===== src/rtl/risc_ctrl_pkg.sv =====
// rtl/risc_ctrl_pkg.sv - states, opcodes, ALU codes and control-vector type for the multicycle controller
package risc_ctrl_pkg;

    typedef logic [2:0] state_t;

    localparam state_t ST_FETCH = 3'd0;
    localparam state_t ST_ID    = 3'd1;
    localparam state_t ST_EXE   = 3'd2;
    localparam state_t ST_MEM   = 3'd3;
    localparam state_t ST_WB    = 3'd4;
    localparam state_t ST_HALT  = 3'd5;

    localparam logic [4:0] OP_LHI    = 5'b00001;
    localparam logic [4:0] OP_LLI    = 5'b00010;
    localparam logic [4:0] OP_LDR_RI = 5'b00011;
    localparam logic [4:0] OP_LDR_RR = 5'b00100;
    localparam logic [4:0] OP_STR_RI = 5'b00101;
    localparam logic [4:0] OP_STR_RR = 5'b00110;
    localparam logic [4:0] OP_ADD    = 5'b00111;
    localparam logic [4:0] OP_ADC    = 5'b01000;
    localparam logic [4:0] OP_SUB    = 5'b01001;
    localparam logic [4:0] OP_SBB    = 5'b01010;
    localparam logic [4:0] OP_CMP    = 5'b01011;
    localparam logic [4:0] OP_ADDI   = 5'b01100;
    localparam logic [4:0] OP_SUBI   = 5'b01101;

    // {PSW_C, ALUop, Flag}
    localparam logic [2:0] ALU_ADD = 3'b100;
    localparam logic [2:0] ALU_ADC = 3'b101;
    localparam logic [2:0] ALU_SUB = 3'b010;
    localparam logic [2:0] ALU_SBB = 3'b011;

    // How the state advances toward the decoded target
    localparam logic [1:0] NS_GO   = 2'd0;
    localparam logic [1:0] NS_IMEM = 2'd1;
    localparam logic [1:0] NS_DMEM = 2'd2;
    localparam logic [1:0] NS_STAY = 2'd3;

    typedef struct packed {
        logic imem_rd;
        logic wbrf;
        logic wbresource;
        logic rbresource;
        logic oprandb;
        logic li;
        logic buff_idexe;
        logic psw_c;
        logic aluop;
        logic flag;
        logic psw_we;
        logic dmem_rd;
        logic dmem_wr;
    } ctrl_t;

    localparam int CTRL_W = $bits(ctrl_t);

    function automatic logic is_load(input logic [4:0] op);
        return (op == OP_LDR_RI) || (op == OP_LDR_RR);
    endfunction

    function automatic logic is_store(input logic [4:0] op);
        return (op == OP_STR_RI) || (op == OP_STR_RR);
    endfunction

endpackage


===== src/rtl/ctrl_decode.sv =====
// rtl/ctrl_decode.sv - combinational (state, opcode) to control vector and next-state class
module ctrl_decode
    import risc_ctrl_pkg::*;
(
    input  logic [2:0]        state,
    input  logic [4:0]        opcode,
    output logic [CTRL_W-1:0] ctrl,
    output logic [1:0]        ns_class,
    output logic [2:0]        ns_target,
    output logic              undef
);

    ctrl_t c;

    always_comb begin
        c         = '0;
        ns_class  = NS_GO;
        ns_target = ST_FETCH;
        undef     = 1'b0;
        case (state)
            ST_FETCH: begin
                c.imem_rd = 1'b1;
                ns_class  = NS_IMEM;
                ns_target = ST_ID;
            end
            ST_ID: begin
                c.buff_idexe = 1'b1;
                ns_target    = ST_EXE;
                case (opcode)
                    OP_LHI: begin
                        c.rbresource = 1'b1;
                        ns_target    = ST_WB;
                    end
                    OP_LLI: begin
                        c.li      = 1'b1;
                        ns_target = ST_WB;
                    end
                    OP_LDR_RI, OP_STR_RI, OP_ADDI, OP_SUBI: c.oprandb = 1'b1;
                    OP_LDR_RR, OP_STR_RR, OP_ADD, OP_ADC,
                    OP_SUB, OP_SBB, OP_CMP: c.oprandb = 1'b0;
                    default: begin
                        undef     = 1'b1;
                        ns_target = ST_FETCH;
                    end
                endcase
            end
            ST_EXE: begin
                ns_target = ST_WB;
                case (opcode)
                    OP_ADD, OP_ADDI: begin
                        {c.psw_c, c.aluop, c.flag} = ALU_ADD;
                        c.psw_we = 1'b1;
                    end
                    OP_ADC: begin
                        {c.psw_c, c.aluop, c.flag} = ALU_ADC;
                        c.psw_we = 1'b1;
                    end
                    OP_SUB, OP_SUBI: begin
                        {c.psw_c, c.aluop, c.flag} = ALU_SUB;
                        c.psw_we = 1'b1;
                    end
                    OP_SBB: begin
                        {c.psw_c, c.aluop, c.flag} = ALU_SBB;
                        c.psw_we = 1'b1;
                    end
                    OP_CMP: begin
                        {c.psw_c, c.aluop, c.flag} = ALU_SUB;
                        c.psw_we  = 1'b1;
                        ns_target = ST_FETCH;
                    end
                    OP_LDR_RI, OP_LDR_RR: begin
                        {c.psw_c, c.aluop, c.flag} = ALU_ADD;
                        ns_target = ST_MEM;
                    end
                    OP_STR_RI, OP_STR_RR: begin
                        {c.psw_c, c.aluop, c.flag} = ALU_ADD;
                        c.rbresource = 1'b1;
                        ns_target    = ST_MEM;
                    end
                    default: ns_target = ST_FETCH;
                endcase
            end
            ST_MEM: begin
                if (is_load(opcode)) begin
                    c.dmem_rd = 1'b1;
                    ns_class  = NS_DMEM;
                    ns_target = ST_WB;
                end else if (is_store(opcode)) begin
                    c.dmem_wr    = 1'b1;
                    c.rbresource = 1'b1;
                    ns_class     = NS_DMEM;
                end
            end
            ST_WB: begin
                c.wbrf       = 1'b1;
                c.wbresource = !is_load(opcode);
            end
            ST_HALT: begin
                ns_class  = NS_STAY;
                ns_target = ST_HALT;
            end
            default: ns_target = ST_FETCH;
        endcase
    end

    assign ctrl = c;

endmodule


===== src/rtl/multicycle_ctrl_fsm.sv =====
// rtl/multicycle_ctrl_fsm.sv - fetch/decode/sequencing controller; CTRL_ILLEGAL_TRAP_EN enables the illegal-opcode trap
module multicycle_ctrl_fsm
    import risc_ctrl_pkg::*;
#(
    parameter logic [15:0] RESET_PC = 16'h0000
) (
    input  logic        clk,
    input  logic        Reset,
    input  logic [15:0] IMem_data,
    input  logic        IMem_ready,
    input  logic        DMem_ready,
    output logic [15:0] PC,
    output logic        IMem_rd,
    output logic [15:0] Ins,
    output logic        WBRF,
    output logic        WBresource,
    output logic        RBresource,
    output logic        OprandB,
    output logic        LI,
    output logic        Buff_IDEXE,
    output logic        PSW_C,
    output logic        ALUop,
    output logic        Flag,
    output logic        PSW_we,
    output logic        DMem_rd,
    output logic        DMem_wr,
    output logic        Illegal
);

`ifdef CTRL_ILLEGAL_TRAP_EN
    localparam logic TRAP_EN = 1'b1;
`else
    localparam logic TRAP_EN = 1'b0;
`endif

    state_t            state;
    state_t            state_n;
    logic [CTRL_W-1:0] ctrl_bits;
    logic [1:0]        ns_class;
    logic [2:0]        ns_target;
    logic              undef;
    logic              trap;
    logic              advance;
    logic              illegal_q;
    ctrl_t             c;

    ctrl_decode u_decode (
        .state     (state),
        .opcode    (Ins[15:11]),
        .ctrl      (ctrl_bits),
        .ns_class  (ns_class),
        .ns_target (ns_target),
        .undef     (undef)
    );

    assign trap = undef & TRAP_EN;

    always_comb begin
        case (ns_class)
            NS_IMEM: advance = IMem_ready;
            NS_DMEM: advance = DMem_ready;
            NS_STAY: advance = 1'b0;
            default: advance = 1'b1;
        endcase
        if (trap)
            state_n = ST_HALT;
        else if (advance)
            state_n = ns_target;
        else
            state_n = state;
    end

    always_ff @(posedge clk) begin
        if (Reset) begin
            state     <= ST_FETCH;
            PC        <= RESET_PC;
            Ins       <= 16'h0000;
            illegal_q <= 1'b0;
        end else begin
            state     <= state_n;
            illegal_q <= illegal_q | trap;
            if (state == ST_FETCH && IMem_ready) begin
                Ins <= IMem_data;
                PC  <= PC + 16'd1;
            end
        end
    end

    // Strobes are forced low while Reset is asserted so an aborted instruction emits nothing
    assign c = Reset ? '0 : ctrl_t'(ctrl_bits);

    assign IMem_rd    = c.imem_rd;
    assign WBRF       = c.wbrf;
    assign WBresource = c.wbresource;
    assign RBresource = c.rbresource;
    assign OprandB    = c.oprandb;
    assign LI         = c.li;
    assign Buff_IDEXE = c.buff_idexe;
    assign PSW_C      = c.psw_c;
    assign ALUop      = c.aluop;
    assign Flag       = c.flag;
    assign PSW_we     = c.psw_we;
    assign DMem_rd    = c.dmem_rd;
    assign DMem_wr    = c.dmem_wr;
    assign Illegal    = illegal_q;

endmodule

===== config.mk =====
export PLATFORM = ihp-sg13g2
export DESIGN_NAME = multicycle_ctrl_fsm
export DESIGN_NICKNAME = d
export VERILOG_FILES = /design/src/rtl/risc_ctrl_pkg.sv /design/src/rtl/ctrl_decode.sv /design/src/rtl/multicycle_ctrl_fsm.sv
export SDC_FILE = /design/constraint.sdc
export NUM_CORES = 1
export LEC_CHECK = 0
export BUFFER_PORTS_ARGS = -buffer_cell sg13g2_buf_4
export CAP_MARGIN = 10
export CORE_MARGIN = 20
export CORE_UTILIZATION = 41
export DETAILED_ROUTE_END_ITERATION = 10
export PLACE_DENSITY = 0.63
export SYNTH_ARGS = -nofsm -noshare
export SYNTH_HDL_FRONTEND = slang
export SYNTH_SLANG_ARGS = --single-unit

===== constraint.sdc =====
create_clock -name clk -period 1.2 [get_ports clk]
set_input_delay 0.18 -clock clk [delete_from_list [all_inputs] [get_ports clk]]
set_output_delay 0.18 -clock clk [all_outputs]
set_load 0.01 [all_outputs]

==> flow_summary.ini, run 1 <==
[die]
die-area_sq_um = 18000
floorplan.core_area_sq_um = 8490
fp-row-count = 24
dieHeight_microns = 134
ios = 66
tap-cell-count = 0
start_util_pct = 42.7
die_w_microns = 134

[logic_synthesis]
synthDominantAreaCellType = dfrbpq_1
ys.flop_type = dfrbpq_1
yosys-top-cells-count = nand2_1 (50), dfrbpq_1 (35), a21oi_1 (24)
synth-seq-area-share_pct = 47.3
synthDominantCellAreaShare_pct = 47.3
syn_inst = 245
yosysMostFrequentCell = nand2_1
ys_top_cells_by_area = dfrbpq_1 (47%), nand2_1 (10%), a21oi_1 (6.0%)
synth_warnings = 1
synthesis.area_sq_um = 3630
synth_area_per_cell_sq_um = 14.8
postSynthRegisterBits = 35
synth_cell_types = 30

[worst_setup_path]
critPathLaunchType = register
cp_max_fo = 6
required_ns = 1.02
cp.arrival_ns = 1.02
r2r.worst_path.cells = 8
ws_path_type = reg2out
slowest_cell_on_crit_path = dfrbpq_2
slowest_delay_ns = 0.22
cp-end-kind = output pin
crit_chain = nor2b_2 > nand3_1 > a21o_1 > o21ai_1 > buf_4

[finish]
design_area_sq_um = 5320
num_antenna_cells = 0
layoutNonFillerInstCount = 386
finalNetCount = 403
filler_cells_inserted = 476
fraction_of_final_layout_cells_with_drive_strength_greater_than_1_pct = 29.3
multi_input_area_sq_um = 1740
utilization_pct = 62.6
area.growth.synth_to_final_pct = 46.6
layout.area.seq_sq_um = 1730

[sta]
maxClockFrequency_ghz = 0.831
relSlewSlack_pct = 90.3
max_fanout_violation_count = 0
setup_tns_ns = -0.00326
final_critical_path_setup_slack_ns = -0.00326
tightest_slew_ns = 0.244
report.final.slew_viol_count = 0
finalWorstPathRequiredPeriod_ns = 1.20
timing.final.setup_violations = 1
fin_crit_sh_pct = 100
setup_repair_after_global_routing_missed_its_margin = true
report.final.hold_viol_count = 0
timing.hold.ws_ns = 0.115
worst_clock_skew_ns = 0.00369

[grt]
first_pass_grt_wire_length_microns = 12400
initial_antenna_violation_count = 0
pin_count_of_the_biggest_net_entering_global_routing = 9
first_global_vias = 1999
groute.usage.overall_pct = 6.17
gr-total-overflow = 0

[detailed_routing]
drtPass1Iterations = 4
ant_nets = 0
routed-wl-metal4_microns = 119
vias_per_cell = 5.20
routed-wl-metal3_microns = 3310
route.vias.total = 2006
first_iter_violations = 71
drc = 0
top_layer = Metal4
metal2_length_microns = 4750
wl_microns = 8180
routed_wire_length_per_instance_microns = 21.2

[status]
run_status = finished, violations left
violations_in_the_final_reports = setup timing

[power]
static-leakage-power_nw = 230
power-per-cell-area_nw_per_um2 = 481
irDropWorstVdd_mv = 5.14
post-layout-total-power_mw = 2.56

[placement]
place_worst_setup_slack_ns = 0.0960
placed_area_sq_um = 4830
gp_routability_congestion = 0.507
io_buffers = 64
dp_hpwl_microns = 6410
numPlacedInstances = 353

[worst_hold_path]
holdCritPathClass = in2reg
min_delay_path_depth = 2

[clocking]
cts.sinks = 35
tritoncts.num_buffers = 9
clk_pin_slew_ns = 0.04
tritoncts_clock_tree = built
worst_skew_pair.late_latency_ns = 0.22
cts.root.buffer_cell = buf_4
cts.hold.buffers_added = 0
h-tree-depth = 3
cts.path.max_buffers = 2

[job]
max-cap-violations = 0
## repair_timing
item,CTS,global route
setup buffers,8,11
cloned,0,0
resized for setup,19,23
endpoints found under the setup margin,10,22
pin swaps,6,11
## critical path: cells and delay by family, from the launching register on
kind,cells,cell delay (ns)
AO/OA/AOI/OAI,2,0.19
buffers and inverters,1,0.12
flip-flops,1,0.22
AND/OR/NAND/NOR,2,0.27
## registers in the layout, indices dropped and copies added (netlist names)
signal,count
PC,16
Ins,16
state,3
## layer usage
metal   global-route usage (%)  up-vias
Metal1                       -     1084
Metal2                    17.1      893
Metal3                    8.69       29
Metal4                       0        0
Metal5                       0        -
## path summary, 6_finish.rpt
check                start          to  slack (ns)
setup / recovery   Ins[13]  RBresource      -0.003
hold / removal       Reset     Ins[13]        0.12
setup reg to reg  state[1]       PC[2]        0.09
hold reg to reg    Ins[10]     Ins[10]        0.30
## cell families (layout without fill, tap and decap cells)
logic type                after synthesis  count (layout)  share of synthesized area (%)
buffers and inverters                  26             133                           6.06
other                                   2              36                          0.400
xor gates and xnor gates               15              15                           6.01
and+or+nand+nor                       131             131                           30.9
AOI/OAI and AO/OA                      36              36                           9.36
DFF                                    35              35                           47.3
## cell type report
cell class                      count  share of cell area (%)
Multi-Input combinational cell    182                    32.7
Sequential cell                    35                    32.5
Timing Repair Buffer              110                    25.9
Tie cell                           36                    4.91
Clock buffer                        9                    2.46
Inverter                            9                   0.922
Clock inverter                      5                   0.512
## where the power goes
part	switching, mW	internal [mW]
clock network	0.282	0.287
registers	0.0246	1.64
logic	0.160	0.170
## cell usage in the layout, fill, tap and decap left out, types with 2 or more instances in the layout
cell,count
dfrbpq_1,27
nand3_1,8
buf_1,34
nor3_1,9
xor2_1,6
nor4_1,4
nand4_1,8
a21oi_1,24
and2_1,6
o21ai_1,8
nor2b_2,4
nor3_2,5
buf_4,77
nand2_2,5
buf_8,5
xnor2_1,9
nor2_2,3
dfrbpq_2,8
nand2_1,45
or2_1,2
a21o_1,3
buf_2,3
nor2_1,21
tiehi,35
inv_1,14
nand2b_1,6
(Power assumes the default switching activity.)
==> inputs of run 2 (changes only) <==
==> constraint.sdc (replaced) <==
create_clock -name clk -period 1.2 [get_ports clk]
set_input_delay 0.24 -clock clk [delete_from_list [all_inputs] [get_ports clk]]
set_output_delay 0.24 -clock clk [all_outputs]
set_load 0.01 [all_outputs]
==> flow_summary.ini, run 2 (synthesized netlist as in run 1, its figures left out) <==
[status]
run_status = finished, violations left
violations_in_the_final_reports = setup timing

[worst_setup_path]
required_ns = 0.96
critPathLaunchType = register
cp_max_fo = 5
worstSetupPathDepth = 5
crit_chain = nand2b_1 > o21ai_1 > nand2_2 > nor4_2 > buf_4
cp.arrival_ns = 1.01
slowest_cell_on_crit_path = dfrbpq_2
critPathTopFamily = simple AND/OR/NAND/NOR gates
cp.buffers_inverters = 1
ws_path_type = reg2out
slowest_delay_ns = 0.20
cp-end-kind = output pin
r2r.worst_path.cells = 7

[clocking]
tritoncts_clock_tree = built
cts.hold.buffers_added = 0
cts.path.max_buffers = 2
clk_pin_slew_ns = 0.04
tritoncts.num_buffers = 9
h-tree-depth = 3
cts.root.buffer_cell = buf_4
cts.sinks = 35
worst_skew_pair.late_latency_ns = 0.22

[detailed_routing]
ant_nets = 0
drtPass1Iterations = 4
drc = 0
top_layer = Metal4
metal2_length_microns = 4640
routed-wl-metal3_microns = 3380
routed_wire_length_per_instance_microns = 21.2
wl_microns = 8180
routed-wl-metal4_microns = 156
route.vias.total = 1971
vias_per_cell = 5.11
first_iter_violations = 127

[power]
power-per-cell-area_nw_per_um2 = 475
static-leakage-power_nw = 227
irDropWorstVdd_mv = 4.91

[finish]
most_common_library_cell_in_the_layout_ignoring_fill_and_taps = buf_4
filler_cells_inserted = 467
num_antenna_cells = 0
area.growth.synth_to_final_pct = 48.2
layout_common_cells = buf_4 (75), nand2_1 (43), tiehi (35), buf_1 (34), dfrbpq_1 (27)
fraction_of_final_layout_cells_with_drive_strength_greater_than_1_pct = 31.6
finalNetCount = 403
design_area_sq_um = 5370
biggestRegsByFlops = Ins (16), PC (16), state (3)

[sta]
timing.final.setup_violations = 5
fin_crit_sh_pct = 104
setup_repair_after_global_routing_missed_its_margin = true
tightest_slew_ns = 0.218
report.final.hold_viol_count = 0
max_fanout_violation_count = 0
relSlewSlack_pct = 91.3
worst_clock_skew_ns = 0.00447
maxClockFrequency_ghz = 0.800
finalWorstPathRequiredPeriod_ns = 1.25
timing.hold.ws_ns = 0.185
report.final.slew_viol_count = 0
final_critical_path_setup_slack_ns = -0.0503

[grt]
first_pass_grt_wire_length_microns = 12600
gr-total-overflow = 0
groute.usage.overall_pct = 6.40
initial_antenna_violation_count = 0
pin_count_of_the_biggest_net_entering_global_routing = 9
first_global_vias = 2036

[worst_hold_path]
holdCritPathClass = in2reg
min_delay_path_depth = 3

[die]
start_util_pct = 42.7
ios = 66
die-area_sq_um = 18000
dieHeight_microns = 134
die_w_microns = 134
fp-row-count = 24
tap-cell-count = 0
floorplan.core_area_sq_um = 8490

[placement]
placed_area_sq_um = 4870
gp_routability_congestion = 0.511
io_buffers = 64
dp_hpwl_microns = 6440

[job]
max-cap-violations = 0
-- run 2: what timing repair did --
action	CTS	global route
endpoints found under the setup margin	11	12
endpoints found under the hold margin	0	0
resized for setup	27	20
pin swaps	9	9
setup buffers	10	6
-- run 2: final cells by class --
| class | count | area (sq um) | share of cell area, % |
|---|---|---|---|
| timing repair buffer | 110 | 1380 | 25.6 |
| sequential | 35 | 1730 | 32.2 |
| clock inverter | 5 | 27.2 | 0.506 |
| multi-input combinational | 182 | 1790 | 33.4 |
| clock buffer | 9 | 131 | 2.43 |
| inverter | 9 | 56.2 | 1.05 |
| tie | 36 | 261 | 4.86 |
-- run 2: worst paths after layout --
kind	start	end	slack (ns)
worst max-delay path	Ins[12]	DMem_rd	-0.05
worst min-delay path	IMem_data[14]	Ins[14]	0.18
worst max register to register	state[0]	PC[13]	0.11
worst min register to register	Ins[4]	Ins[4]	0.30
-- run 2: layer usage --
layer | GRT usage (%) | up-vias
Metal1 | - | 1080
Metal2 | 17.1 | 855
Metal3 | 9.51 | 36
Metal4 | 0 | 0
Metal5 | 0 | -
-- run 2: power by group --
part | internal (mW) | switching (mW)
Clock | 0.287 | 0.279
Combinational | 0.165 | 0.160
Sequential | 1.64 | 0.0254
-- run 2: through the flow --
stage	setup slack (ns)	util, %	power, mW	TNS [ns]	instances
finish	-0.0503	63.3	2.55	-0.133	386
global placement	0.0596	57.4	1.96	0	356
CTS	-0.0662	61.5	2.55	-0.166	380
detailed placement	0.0451	57.4	1.96	0	356
floorplan	0.124	-	1.82	0	279
global route	-0.124	63.3	2.65	-0.643	386
-- run 2: worst reg2reg max path, delay by kind of cell (launching register included) --
family / cells / stage delay (ns)
flops: 1 / 0.22
compound gates: 1 / 0.08
buf+inv: 2 / 0.18
simple gates: 4 / 0.48
==> inputs of run 3 (changes only) <==
CELL_PAD_IN_SITES_DETAIL_PLACEMENT = 1   (was unset)
CELL_PAD_IN_SITES_GLOBAL_PLACEMENT = 1   (was unset)
CORE_UTILIZATION = 40   (was 41)
PLACE_DENSITY = 0.78   (was 0.63)
SETUP_SLACK_MARGIN = 0.02   (was unset)
==> flow_summary.ini, run 3 (synthesized netlist as in run 1, its figures left out) <==
[worst_setup_path]
slowest_delay_ns = 0.23
required_ns = 0.96
ws_path_type = reg2out
critPathLaunchType = register
regToRegSetupSlack_ns = -0.14
crit_chain = inv_4 > nor2_2 > nand3_1 > buf_1 > o21ai_1 > buf_4
slowest_cell_on_crit_path = dfrbpq_2
cp_max_fo = 4
cp.arrival_ns = 1.11
cp-end-kind = output pin

[clocking]
cts.root.buffer_cell = buf_4
h-tree-depth = 3
tritoncts_clock_tree = built
cts.sinks = 35
cts.path.max_buffers = 2
clk_pin_slew_ns = 0.04
tritoncts.num_buffers = 9
worst_skew_pair.late_latency_ns = 0.24

[die]
die_w_microns = 135
fp-row-count = 24
start_util_pct = 42.0
dieHeight_microns = 135
tap-cell-count = 0
ios = 66
floorplan.core_area_sq_um = 8620
die-area_sq_um = 18300

[status]
violations_in_the_final_reports = setup timing
run_status = finished, violations left

[grt]
pin_count_of_the_biggest_net_entering_global_routing = 9
first_pass_grt_wire_length_microns = 15300
gr-total-overflow = 0
groute.usage.overall_pct = 7.73
first_global_vias = 2241
initial_antenna_violation_count = 0

[finish]
area.growth.synth_to_final_pct = 54.7
fraction_of_final_layout_cells_with_drive_strength_greater_than_1_pct = 31.0
finalNetCount = 427
layout_common_cells = buf_4 (75), buf_1 (57), nand2_1 (43), tiehi (35), dfrbpq_1 (27)
most_common_library_cell_in_the_layout_ignoring_fill_and_taps = buf_4
biggestRegsByFlops = Ins (16), PC (16), state (3)
num_antenna_cells = 0

[sta]
report.final.hold_viol_count = 0
worst_clock_skew_ns = 0.00878
fin_crit_sh_pct = 112
timing.final.setup_violations = 12
finalWorstPathRequiredPeriod_ns = 1.35
setup_repair_after_global_routing_missed_its_margin = true
relSlewSlack_pct = 89.4
final_critical_path_setup_slack_ns = -0.146
timing.hold.ws_ns = 0.169
max_fanout_violation_count = 0
tightest_slew_ns = 0.265
maxClockFrequency_ghz = 0.743
report.final.slew_viol_count = 0

[detailed_routing]
drtPass1Iterations = 4
first_iter_violations = 96
wl_microns = 10600
drc = 0
ant_nets = 0
route.vias.total = 2206
vias_per_cell = 5.38
routed_wire_length_per_instance_microns = 25.8

[job]
max-cap-violations = 0

[placement]
dp_hpwl_microns = 7260
io_buffers = 64
place_worst_setup_slack_ns = 0.00528
gp_routability_congestion = 0.514

[worst_hold_path]
holdCritPathClass = in2reg

[power]
reported_net_switching_power_mw = 0.514
sequentialPowerShare_pct = 63.4
static-leakage-power_nw = 177
power.combinational.fraction_pct = 14.0
irDropWorstVdd_mv = 8.09
power-per-cell-area_nw_per_um2 = 467
intPower_mw = 2.11
p_clk_share_pct = 22.6
netSwitchingFraction_pct = 19.6
## run 3: cell types whose count changed in the layout (fill, tap and decap cells not counted), sizes merged
cell	change
buf	+24
## run 3: path summary, 6_finish.rpt
path                end         start  cells past startpoint
max reg2reg    state[1]       Ins[12]                     12
max          RBresource      state[1]                      6
min reg2reg      Ins[6]        Ins[6]                      2
min              Ins[1]  IMem_data[1]                      3
## run 3: power groups by stage
stage                     Clock, mW  Combinational, mW  Sequential, mW
after detailed placement          0              0.289            1.67
after global placement            0              0.285            1.67
after floorplan                   0              0.145            1.67
final                         0.591              0.366            1.66
after CTS                     0.595              0.320            1.66
after global routing          0.650              0.400            1.66
## run 3: timing repair
item / in CTS / in global routing
hold buffers: 0 / 0
setup endpoints to repair: 13 / 31
gates resized for setup: 28 / 27
setup buffers: 20 / 21
pin swaps: 10 / 20
## run 3: critical path: cells and delay by family (launching register included)
kind            cells  cell delay (ns)
flops               1             0.23
simple gates        2             0.26
buf+inv             3             0.27
compound gates      1             0.10
## run 3: routing by layer
metal | share of wire (%) | wire length (microns) | vias to the layer above | track usage, %
Metal3 | 39 | 4110 | 43 | 10.7
Metal5 | 0.15 | 16 | - | 0
Metal4 | 1.6 | 169 | 4 | 0
Metal2 | 59 | 6310 | 1026 | 21.7
Metal1 | - | - | 1133 | -
## run 3: through the flow
stage / util, % / area [sq um] / TNS [ns] / std cells / total power [mW]
final: 65.0 / 5610 / -0.945 / 410 / 2.62
after detailed placement: 56.6 / 4880 / 0 / 355 / 1.96
after floorplan: - / 3870 / 0 / 279 / 1.82
after global routing: 65.0 / 5610 / -1.92 / 410 / 2.71
after global placement: 56.6 / 4880 / 0 / 355 / 1.96
after CTS: 61.5 / 5300 / -0.517 / 389 / 2.57
## run 3: area by class of cell
type / count / area, sq um
fill: 617 / 3020
tie: 36 / 261
sequential: 35 / 1730
timing repair buffer: 134 / 1590
clock inverter: 5 / 27.2
clock buffer: 9 / 131
multi-input combinational: 182 / 1810
inverter: 9 / 54.4
